**config.mk**
```make
export PLATFORM = ihp-sg13g2
export DESIGN_NAME = uart_rx_8n1
export DESIGN_NICKNAME = d
export VERILOG_FILES = /design/src/rtl/uart_rx_8n1.sv
export SDC_FILE = /design/constraint.sdc
export NUM_CORES = 1
export LEC_CHECK = 0
export BUFFER_PORTS_ARGS = -buffer_cell sg13g2_buf_2
export CORE_MARGIN = 25
export CORE_UTILIZATION = 50
export CTS_CLUSTER_DIAMETER = 40
export CTS_CLUSTER_SIZE = 6
export DETAILED_ROUTE_END_ITERATION = 7
export GPL_TIMING_DRIVEN = 0
export PLACE_DENSITY = 0.71
export SYNTH_ARGS = -nofsm -noshare
export SYNTH_HDL_FRONTEND = slang
export SYNTH_SLANG_ARGS = --single-unit
```
**constraint.sdc**
```tcl
create_clock -name clk -period 1.7 [get_ports clk]
set_clock_uncertainty 0.1 [all_clocks]
set_input_delay 0.255 -clock clk [delete_from_list [all_inputs] [get_ports clk]]
set_output_delay 0.255 -clock clk [all_outputs]
set_load 0.03 [all_outputs]
```
**src/rtl/uart_rx_8n1.sv**
```systemverilog
// uart_rx_8n1: 8N1 UART receiver with valid/ready byte output, framing-error pulse and sticky overrun.
// Define UART_RX_MAJORITY_EN to decide each bit by a 2-of-3 vote at HALF-1/HALF/HALF+1.
module uart_rx_8n1 #(
    parameter int CLKS_PER_BIT = 1250
) (
    input  logic       clk,
    input  logic       rst,
    input  logic       rx,
    output logic [7:0] rxbyte,
    output logic       rxvalid,
    input  logic       rxready,
    output logic       frame_err,
    output logic       overrun,
    output logic       busy
);
    localparam int HALF = CLKS_PER_BIT / 2;
    localparam int CW = $clog2(CLKS_PER_BIT);
`ifdef UART_RX_MAJORITY_EN
    localparam int SAMP = HALF + 1;
`else
    localparam int SAMP = HALF;
`endif
    localparam logic [CW-1:0] CNT_SAMP = CW'(SAMP);
    localparam logic [CW-1:0] CNT_LAST = CW'(CLKS_PER_BIT - 1);

    typedef enum logic [2:0] {IDLE, START, DATA, STOP, WAIT_IDLE} state_t;

    state_t        state_q, state_d;
    logic          sync1_q, sync2_q;
    logic [CW-1:0] cnt_q, cnt_d;
    logic [2:0]    idx_q, idx_d;
    logic [7:0]    shift_q, shift_d, rxbyte_q, rxbyte_d;
    logic          rxvalid_q, rxvalid_d, frame_err_q, frame_err_d, overrun_q, overrun_d;
    logic          rx_s, samp_now, wrap, bit_val, load;

    assign rx_s     = sync2_q;
    assign samp_now = cnt_q == CNT_SAMP;
    assign wrap     = cnt_q == CNT_LAST;

`ifdef UART_RX_MAJORITY_EN
    logic v0_q, v0_d, v1_q, v1_d;
    always_comb begin
        v0_d = (cnt_q == CW'(HALF - 1)) ? rx_s : v0_q;
        v1_d = (cnt_q == CW'(HALF)) ? rx_s : v1_q;
    end
    assign bit_val = (v0_q & v1_q) | (v0_q & rx_s) | (v1_q & rx_s);
    always_ff @(posedge clk) begin
        if (rst) begin
            v0_q <= 1'b1;
            v1_q <= 1'b1;
        end else begin
            v0_q <= v0_d;
            v1_q <= v1_d;
        end
    end
`else
    assign bit_val = rx_s;
`endif

    always_ff @(posedge clk) begin
        if (rst) begin
            state_q     <= IDLE;
            sync1_q     <= 1'b1;
            sync2_q     <= 1'b1;
            cnt_q       <= '0;
            idx_q       <= 3'd0;
            shift_q     <= 8'h00;
            rxbyte_q    <= 8'h00;
            rxvalid_q   <= 1'b0;
            frame_err_q <= 1'b0;
            overrun_q   <= 1'b0;
        end else begin
            state_q     <= state_d;
            sync1_q     <= rx;
            sync2_q     <= sync1_q;
            cnt_q       <= cnt_d;
            idx_q       <= idx_d;
            shift_q     <= shift_d;
            rxbyte_q    <= rxbyte_d;
            rxvalid_q   <= rxvalid_d;
            frame_err_q <= frame_err_d;
            overrun_q   <= overrun_d;
        end
    end

    // Stop bit returns to IDLE at mid-bit so a back-to-back start edge is not missed.
    always_comb begin
        state_d = state_q;
        case (state_q)
            IDLE:      state_d = rx_s ? IDLE : START;
            START:     state_d = (samp_now && bit_val) ? IDLE : (wrap ? DATA : START);
            DATA:      state_d = (wrap && idx_q == 3'd7) ? STOP : DATA;
            STOP:      state_d = samp_now ? (bit_val ? IDLE : WAIT_IDLE) : STOP;
            WAIT_IDLE: state_d = rx_s ? IDLE : WAIT_IDLE;
            default:   state_d = IDLE;
        endcase
    end

    always_comb begin
        load        = state_q == STOP && samp_now && bit_val;
        cnt_d       = (state_q == IDLE || state_q == WAIT_IDLE || wrap) ? '0 : cnt_q + CW'(1);
        idx_d       = state_q != DATA ? 3'd0 : (wrap ? idx_q + 3'd1 : idx_q);
        shift_d     = (state_q == DATA && samp_now) ? {bit_val, shift_q[7:1]} : shift_q;
        rxbyte_d    = load ? shift_q : rxbyte_q;
        rxvalid_d   = load | (rxvalid_q & ~rxready);
        overrun_d   = overrun_q | (load & rxvalid_q & ~rxready);
        frame_err_d = state_q == STOP && samp_now && !bit_val;
        busy        = state_q != IDLE;
    end

    assign rxbyte    = rxbyte_q;
    assign rxvalid   = rxvalid_q;
    assign frame_err = frame_err_q;
    assign overrun   = overrun_q;
endmodule

```
==> impl_metrics.yaml, run 1 <==
sta:
  slew-limit-headroom_pct: 86.19
  finalCritPeriodShare_pct: 91.52
  fin_crit_ns: 1.556
  rsz0062_at_grt: "false"
  fmax_mhz: 642.7
  setup_violations: 0
  hold_viol_final: 0
  drv_fanout: 0
  worstMarginPinSlew_ns: 0.3464
  setup_tns_ns: 0
  slew_viol_final: 0
clock_network:
  htree_levels: 3
  clk_path_buf_depth: 2
  root_buffer: "buf_4"
  cts_made_buffers: 9
  clkLatencyLatePin_ns: 0.22
  cts_hold_buf: 0
  cts_tree: "done"
  cts_sinks: 38
  path_clk_slew_ns: 0.04
min_path:
  min_from: "rx"
  whs_endpoint: "sync1_q"
  hold_depth: 2
  min_path_type: "input pin to flip-flop"
synthesis:
  ys_seq_area_share_pct: 57.45
  synth_comb_area_leader: "simple AND/OR/NAND/NOR gates"
  yosysWarnings: 1
  avgSynthCellArea_um2: 18.84
  netlist_instances: 172
  synth_xor_area_share_pct: 5.375
  synthSimpleGateAreaFrac_pct: 23.40
  muxShareOfSynthArea_pct: 4.479
  synth_area_mm2: 0.003241
  synth_compound_area_share_pct: 5.205
  ys_seq_elements: 38
  ys_types: 29
finish:
  fillers: 317
  num-nets-final: 247
  drive_gt1_share_pct: 12.35
  area_delta_synth_final_pct: 18.64
  n_antenna_cell: 0
  final_cells: 243
  final_area_mm2: 0.003845
grt:
  track_usage_pct: 4.016
  grt_pass1_wl_um: 7732
  grt_max_degree: 9
  grt_pass1_vias: 1331
  grt_overflow: 0
  grt_antenna_before_repair: 0
placement:
  gp_congestion: 0.4627
  placed_cell_area_mm2: 0.003689
  dp_hpwl_um: 3593
  placed_cells: 230
  port_buffers: 15
detailed_routing:
  first_iter_violations: 96
  vias: 1255
  postRouteAntennaNets: 0
  dr.pass1.iters: 4
  drc_errors: 0
  routedWlPerCell_um: 19.02
  drt-total-wl_um: 4621
  drt-vias-per-instance: 5.165
pwr:
  leakagePower_uw: 0.1505
  power_density_mw_per_mm2: 425.0
  ir_worst_vdd_uv: 3018
  power_uw: 1634
flow_run:
  maxCapViolations: 0
setup_path:
  worst_setup_path_start_kind: "flip-flop"
  worstSetupPathType: "flip-flop to flip-flop"
  r2r_slack_ns: 0.14
  cp.arrival_ns: 1.56
  cp.required_ns: 1.70
  worstPathMaxFanout: 8
  end_kind: "flip-flop"
  rr_worst_depth: 7
  rr_startpoint: "cnt_q[1]"
  r2r_end: "rxbyte[5]"
floorplanning:
  design.core.area_mm2: 0.006024
  initial_core_util_pct: 53.80
  rows: 20
  die_area_mm2: 0.01703
  fp.dieH_um: 130.5
  io_pins: 16
  die_x_um: 130.5
  tap_cells: 0
run_status:
  outcome: "finished, final reports clean"
kinds of logic (layout without fill, tap and decap cells):
kind of cell,after synthesis,count (layout)
flops,38,38
xor+xnor,12,12
buf+inv,13,47
compound gates,17,17
simple gates,83,83
mux,8,8
other cells,1,38
per-stage QoR:
step	worst slack [ns]	hold slack, ns	utilization (%)
5_1_grt	0.03061	0.08414	63.83
4_1_cts	0.04373	0.08753	63.58
2_1_floorplan	0.4373	0.1665	-
3_3_place_gp	0.2892	0.1741	60.51
3_5_place_dp	0.07389	0.1787	61.23
6_report	0.1441	0.09631	63.83
placed cells by master, fill, tap and decap left out, drive strengths merged:
cell type and instances:
buf 39, and2 14, nor4 3, nor3 6
or3 1, nand4 2, a22oi 2, inv 8
xor2 4, o21ai 2, mux2 8, a21oi 11
tiehi 38, nand3 4, nand2b 12, or4 1
or2 4, and4 4, nor2b 4, a221oi 2
dfrbpq 38, xnor2 8, nor2 12, nand2 16
per-layer routing:
| layer | vias to the layer above | wire, um | GRT usage (%) |
|---|---|---|---|
| Metal1 | 714 | - | - |
| Metal2 | 529 | 2732 | 10.59 |
| Metal3 | 12 | 1847 | 5.999 |
| Metal4 | 0 | 41 | 0 |
| Metal5 | - | 0 | 0 |
sequential cells by signal, indices dropped and copies added (netlist names):
register / flops
cnt_q: 11
rxbyte: 8
shift_q: 8
idx_q: 3
state_q: 3
bit_val: 1
frame_err: 1
overrun: 1
rxvalid: 1
sync1_q: 1
layout make-up:
cell class                      instances  area [um^2]  area share [%]
Inverter                                6        32.66          0.8495
Tie cell                               38        275.8           7.173
Timing Repair Buffer                   23        194.1           5.050
Clock buffer                            9        130.6           3.398
Sequential cell                        38         1862           48.42
Multi-Input combinational cell        120         1246           32.42
Buffer                                  7        92.53           2.407
Clock inverter                          2        10.89          0.2832
critical path, cell delays in order (launching register included):
cell	delay, ns
dfrbpq_1	0.21
nand2b_2	0.14
nor4_2	0.24
nand4_1	0.17
buf_4	0.12
buf_1	0.17
mux2_1	0.18
and2_1	0.10
synth_stat cells:
cell       n  share of area (%)
a21oi_1   11                3.1
a221oi_1   2               0.90
a22oi_1    2               0.67
and2_1    14                3.9
and4_1     4                1.8
buf_1      3               0.67
buf_2      1               0.28
buf_4      1               0.45
buf_8      2                1.5
dfrbpq_1  38                 57
inv_1      6                1.0
mux2_1     8                4.5
nand2_1   16                3.6
nand2b_1  11                3.1
nand2b_2   1               0.45
nand3_1    4                1.1
nand4_1    2               0.67
nor2_1    12                2.7
nor2b_1    4                1.1
nor3_1     6                1.7
nor4_1     2               0.67
nor4_2     1               0.67
o21ai_1    2               0.56
or2_1      4                1.1
or3_1      1               0.39
or4_1      1               0.45
tiehi      1               0.22
xnor2_1    8                3.6
xor2_1     4                1.8
what timing repair did:
item / in CTS / in global routing
gates resized for setup: 0 / 0
setup buffers: 0 / 2
setup endpoints to repair: 0 / 11
power breakdown:
part | total (uW) | switching (uW) | internal (uW)
logic | 32.0 | 22.8 | 9.15
clock network | 392 | 194 | 197
registers | 1210 | 2.94 | 1210
how the worst max path moves through the flow:
stage | slack, ns | endpoint | depth (start not counted) | startpoint
detailed placement | 0.07 | rxbyte[5] | 7 | cnt_q[5]
floorplan | 0.44 | shift_q[1] | 7 | cnt_q[2]
global route | 0.03 | rxbyte[5] | 7 | cnt_q[1]
global placement | 0.29 | rxbyte[5] | 6 | cnt_q[5]
CTS | 0.04 | rxbyte[5] | 7 | cnt_q[5]
finish | 0.14 | rxbyte[5] | 7 | cnt_q[1]
No activity file was read; power rests on OpenSTA's default activity.
==> inputs of run 2 (changes only) <==
--- a/config.mk
+++ b/config.mk
@@ -7,12 +7,12 @@
 export LEC_CHECK = 0
 export BUFFER_PORTS_ARGS = -buffer_cell sg13g2_buf_2
 export CORE_MARGIN = 25
-export CORE_UTILIZATION = 50
+export CORE_UTILIZATION = 30
 export CTS_CLUSTER_DIAMETER = 40
 export CTS_CLUSTER_SIZE = 6
 export DETAILED_ROUTE_END_ITERATION = 7
 export GPL_TIMING_DRIVEN = 0
-export PLACE_DENSITY = 0.71
+export PLACE_DENSITY = 0.47
 export SYNTH_ARGS = -nofsm -noshare
 export SYNTH_HDL_FRONTEND = slang
 export SYNTH_SLANG_ARGS = --single-unit
==> run 2 against run 1 <==
Compared with the run above: combinational power hardly changed; global-route usage down 0.99 points; count of clock-buffer cells in the layout unchanged; final area is 0.24% higher; sequential power hardly changed; largest power group unchanged; highest routed layer unchanged.
==> impl_metrics.yaml, run 2 (synthesized netlist as in run 1, its figures left out) <==
floorplanning:
  design.core.area_mm2: 0.01053
  rows: 27
  tap_cells: 0
  die_area_mm2: 0.02369
  die_x_um: 153.9
  fp.dieH_um: 153.9
  io_pins: 16
  initial_core_util_pct: 30.77
setup_path:
  endpoint: "rxbyte[3]"
  r2r_end: "rxbyte[3]"
  crit_family: "simple AND/OR/NAND/NOR gates"
  cp-startpoint: "cnt_q[1]"
  cp.required_ns: 1.71
  worstSetupPathType: "flip-flop to flip-flop"
  cp.arrival_ns: 1.52
  slowest_delay_ns: 0.20
  r2r_slack_ns: 0.18
  cp_num_cells: 8
  cp_slowest_cell: "dfrbpq_1"
  worstPathMaxFanout: 8
  end_kind: "flip-flop"
  worst-path-buf-inv: 3
  rr_worst_depth: 8
  crit_chain: "nand2b_2 > nor4_2 > buf_2 > nand4_1 > buf_4 > buf_1 > mux2_1 > and2_1"
  rr_startpoint: "cnt_q[1]"
  worst_setup_path_start_kind: "flip-flop"
clock_network:
  clkLatencyLatePin_ns: 0.22
  post_cts_resized: 0
  cts_sinks: 38
  cts_tree: "done"
  path_clk_slew_ns: 0.04
  clk_path_buf_depth: 2
  cts_made_buffers: 9
  htree_levels: 3
  root_buffer: "buf_4"
finish:
  drive_gt1_share_pct: 12.70
  area_delta_synth_final_pct: 18.93
  final_cell_mix: "dfrbpq_1 (38), tiehi (38), buf_2 (17)"
  n_antenna_cell: 0
  num-nets-final: 248
  largest_register_ffs: 11
  top_register: "cnt_q"
detailed_routing:
  routedWlPerCell_um: 19.20
  dr_wl_metal4_um: 61
  dr.pass1.iters: 4
  vias: 1213
  drt-total-wl_um: 4684
  drt-vias-per-instance: 4.971
  postRouteAntennaNets: 0
  metal3WireLength_um: 1994
  metal2_length_um: 2628
  drc_errors: 0
  first_iter_violations: 84
flow_run:
  maxCapViolations: 0
grt:
  grt_antenna_before_repair: 0
  track_usage_pct: 3.029
  grt_overflow: 0
  grt_pass1_wl_um: 7761
  grt_pass1_vias: 1326
  grt_max_degree: 9
placement:
  port_buffers: 15
  gp_congestion: 0.4747
  dp_hpwl_um: 3615
sta:
  setup_tns_ns: 0
  fmax_mhz: 659.5
  setup_violations: 0
  worstMarginPinSlew_ns: 0.3547
  slew-limit-headroom_pct: 85.85
  rsz0062_at_grt: "false"
  hold_viol_final: 0
  slew_viol_final: 0
  finalCritPeriodShare_pct: 89.19
  drv_fanout: 0
  fin_crit_ns: 1.516
  holdWs_ns: 0.09326
min_path:
  min_path_type: "input pin to flip-flop"
pwr:
  leakagePower_uw: 0.4284
  power_density_mw_per_mm2: 425.5
  power_uw: 1640
  ir_worst_vdd_uv: 2990
run_status:
  outcome: "finished, final reports clean"
-- run 2: stage by stage --
stage               worst slack [ns]  util [%]  std cells  cell area, um^2
finish                        0.1837     36.59        244             3854
global route                 0.03981     36.59        244             3854
CTS                          0.03274     36.37        241             3830
detailed placement           0.05890     35.02        230             3689
global placement              0.2639     34.61        224             3645
floorplan                     0.4373         -        209             3509
-- run 2: worst min-delay path by stage --
stage          slack (ns)      end  cells past startpoint     from
2_1_floorplan        0.17  bit_val                      1  sync1_q
3_3_place_gp         0.17  bit_val                      1  sync1_q
3_5_place_dp         0.18  bit_val                      1  sync1_q
4_1_cts              0.08  sync1_q                      2       rx
5_1_grt              0.07  sync1_q                      2       rx
6_report             0.09  sync1_q                      2       rx
-- run 2: what timing repair did --
item                       4_1_cts  5_1_grt
hold buffers                     0        0
setup buffers                    0        3
setup endpoints to repair        0       15
-- run 2: report_power, final --
group | internal [uW] | switching [uW] | total [uW]
registers | 1210 | 2.87 | 1210
logic | 9.14 | 22.5 | 31.7
clock network | 197 | 200 | 398
-- run 2: routing by layer --
layer	global-route usage (%)	up-vias	part of all wire, %
Metal1	-	716	-
Metal2	7.398	486	56
Metal3	4.940	11	43
Metal4	0.05765	0	1.3
Metal5	0	-	0
-- run 2: cell type report --
cell class	instances	area [um^2]
clock inverter	2	10.89
inverter	6	32.66
tie	38	275.8
multi-input combinational	120	1246
timing repair buffer	24	203.2
fill	686	6679
buffer	7	92.53
clock buffer	9	130.6
sequential	38	1862
-- run 2: worst reg2reg max path: stages (launching register included) --
cell and delay, ns:
dfrbpq_1 0.20, nand2b_2 0.13, nor4_2 0.14, buf_2 0.14
nand4_1 0.13, buf_4 0.12, buf_1 0.18, mux2_1 0.18
and2_1 0.08
==> inputs of run 3 (changes only) <==
==> constraint.sdc (replaced) <==
create_clock -name clk -period 1.4 [get_ports clk]
set_clock_uncertainty 0.1 [all_clocks]
set_input_delay 0.21 -clock clk [delete_from_list [all_inputs] [get_ports clk]]
set_output_delay 0.21 -clock clk [all_outputs]
set_load 0.03 [all_outputs]
==> run 3 against run 2 <==
Compared with the run above: flip-flop and latch count stayed put; via count is 3.1% higher; clock power is 21% higher; setup slack worse by 0.11 ns; die area stayed put; final area is 4.1% higher; first-iteration DRC count is 15% lower; critical path depth is 1 higher; non-clock buffer count is 8 higher.
==> impl_metrics.yaml, run 3 (synthesized netlist as in run 1, its figures left out) <==
placement:
  gp_congestion: 0.4747
  placed_cell_area_mm2: 0.003689
  port_buffers: 15
  dp_hpwl_um: 3615
  dp_worst_setup_slack_ns: -0.2411
detailed_routing:
  postRouteAntennaNets: 0
  routedWlPerCell_um: 19.02
  metal3WireLength_um: 2052
  drc_errors: 0
  metal2_length_um: 2679
  first_iter_violations: 71
  drt-total-wl_um: 4794
  dr.pass1.iters: 4
  dr_wl_metal4_um: 61
  drt-vias-per-instance: 4.964
  vias: 1251
sta:
  slew_viol_final: 0
  finalCritPeriodShare_pct: 94.44
  hold_viol_final: 0
  setup_violations: 0
  drv_fanout: 0
  slew-limit-headroom_pct: 91.40
  setup_ws_ns: 0.07782
  fmax_mhz: 756.3
  worstMarginPinSlew_ns: 0.2157
  rsz0062_at_grt: "true"
  fin_crit_ns: 1.322
  setup_tns_ns: 0
  holdWs_ns: 0.04867
setup_path:
  cpMostUsedCell: "buf_8"
  cp_num_cells: 9
  rr_worst_depth: 9
  r2r_slack_ns: 0.08
  cp.required_ns: 1.39
  r2r_end: "shift_q[1]"
  worstSetupPathType: "flip-flop to flip-flop"
  endpoint: "shift_q[1]"
  cp_slowest_cell: "dfrbpq_2"
  crit_chain: "or2_1 > nor4_2 > buf_2 > and4_1 > buf_8 > buf_8 > buf_16 > nand2_1 > a21oi_1"
  end_kind: "flip-flop"
  worstPathMaxFanout: 8
  worst-path-buf-inv: 4
  rr_startpoint: "cnt_q[2]"
  crit_family: "simple AND/OR/NAND/NOR gates"
  cp.arrival_ns: 1.32
  slowest_delay_ns: 0.19
  worst_setup_path_start_kind: "flip-flop"
  cp-startpoint: "cnt_q[2]"
finish:
  num-nets-final: 256
  final_area_mm2: 0.004012
  largest_register_ffs: 11
  area_delta_synth_final_pct: 23.80
  multi_input_area_mm2: 0.001281
  layout_commonest_cell: "tiehi"
  final_cell_mix: "tiehi (38), dfrbpq_1 (34), buf_2 (19)"
  fillers: 676
  n_antenna_cell: 0
  drive_gt1_share_pct: 18.25
  top_register: "cnt_q"
  register_area_mm2: 0.001869
grt:
  grt_pass1_wl_um: 7855
  grt_overflow: 0
  grt_antenna_before_repair: 0
  track_usage_pct: 3.062
  grt_pass1_vias: 1343
  grt_max_degree: 9
clock_network:
  htree_levels: 3
  root_buffer: "buf_4"
  clk_path_buf_depth: 2
  path_clk_slew_ns: 0.04
  clkLatencyLatePin_ns: 0.22
  cts_sinks: 38
  cts_made_buffers: 9
  cts_tree: "done"
pwr:
  power_density_mw_per_mm2: 496.7
  pwr-share-comb_pct: 2.0
  power_uw: 1993
  power_switching_uw: 274.5
  sw_frac_of_total_pct: 13.78
  leakagePower_uw: 0.4220
  seqPwrFrac_pct: 73.8
  ir_worst_vdd_uv: 2906
  clkPwrFrac_pct: 24.2
  p_int_uw: 1718
floorplanning:
  design.core.area_mm2: 0.01053
  rows: 27
  fp.dieH_um: 153.9
  die_x_um: 153.9
  io_pins: 16
  die_area_mm2: 0.02369
  tap_cells: 0
  initial_core_util_pct: 30.77
flow_run:
  maxCapViolations: 0
run_status:
  outcome: "finished, final reports clean"
min_path:
  min_path_type: "input pin to flip-flop"
==> run 3: changes by cell type in the layout (fill, tap and decap cells not counted), moves of 2 or more <==
cell	previous run	this run
dfrbpq_2	0	4
nand2_1	16	13
dfrbpq_1	38	34
buf_1	11	15
a21oi_1	11	9
nand2_2	0	3
a21oi_2	0	2
buf_2	17	19
==> run 3: area by class of cell <==
cell class                 count  area share (%)
inverter                       6          0.8141
tie                           38           6.875
sequential                    38           46.59
timing repair buffer          33           8.141
clock buffer                   9           3.256
clock inverter                 2          0.2714
multi-input combinational    120           31.93
buffer                         6           2.126
==> run 3: power groups by stage <==
stage / Clock (uW) / Combinational, uW / Sequential (uW)
floorplan: 0 / 26.3 / 1490
global placement: 0 / 35.7 / 1490
detailed placement: 0 / 38.3 / 1490
finish: 483 / 39.5 / 1470
CTS: 511 / 38.7 / 1470
global route: 559 / 46.3 / 1470
==> run 3: worst min path at each step <==
stage	from	endpoint	depth (start not counted)
2_1_floorplan	sync1_q	bit_val	1
3_3_place_gp	sync1_q	bit_val	1
3_5_place_dp	sync1_q	bit_val	1
4_1_cts	rx	sync1_q	2
5_1_grt	rx	sync1_q	2
6_report	rx	sync1_q	2
==> run 3: stage by stage <==
stage	cells	utilization, %
after detailed placement	230	35.02
after CTS	245	36.93
after floorplan	209	-
after global routing	252	38.09
after global placement	224	34.61
final	252	38.09
==> run 3: worst register-to-register path, stage by stage (launching register included) <==
cell      delay, ns
dfrbpq_2       0.19
or2_1          0.12
nor4_2         0.13
buf_2          0.12
and4_1         0.19
buf_8          0.09
buf_8          0.07
buf_16         0.07
nand2_1        0.05
a21oi_1        0.07
==> run 3: timing repair <==
action                     4_1_cts  5_1_grt
setup buffers                    4        8
resized for setup                7       13
hold buffers                     0        0
setup endpoints to repair       26       23
pin swaps                        1        5
==> run 3: routing by layer <==
layer,up-vias,GRT usage (%),share of wire [%]
Metal5,-,0,0
Metal4,0,0.05765,1.3
Metal3,13,4.940,43
Metal2,508,7.552,56
Metal1,730,-,-
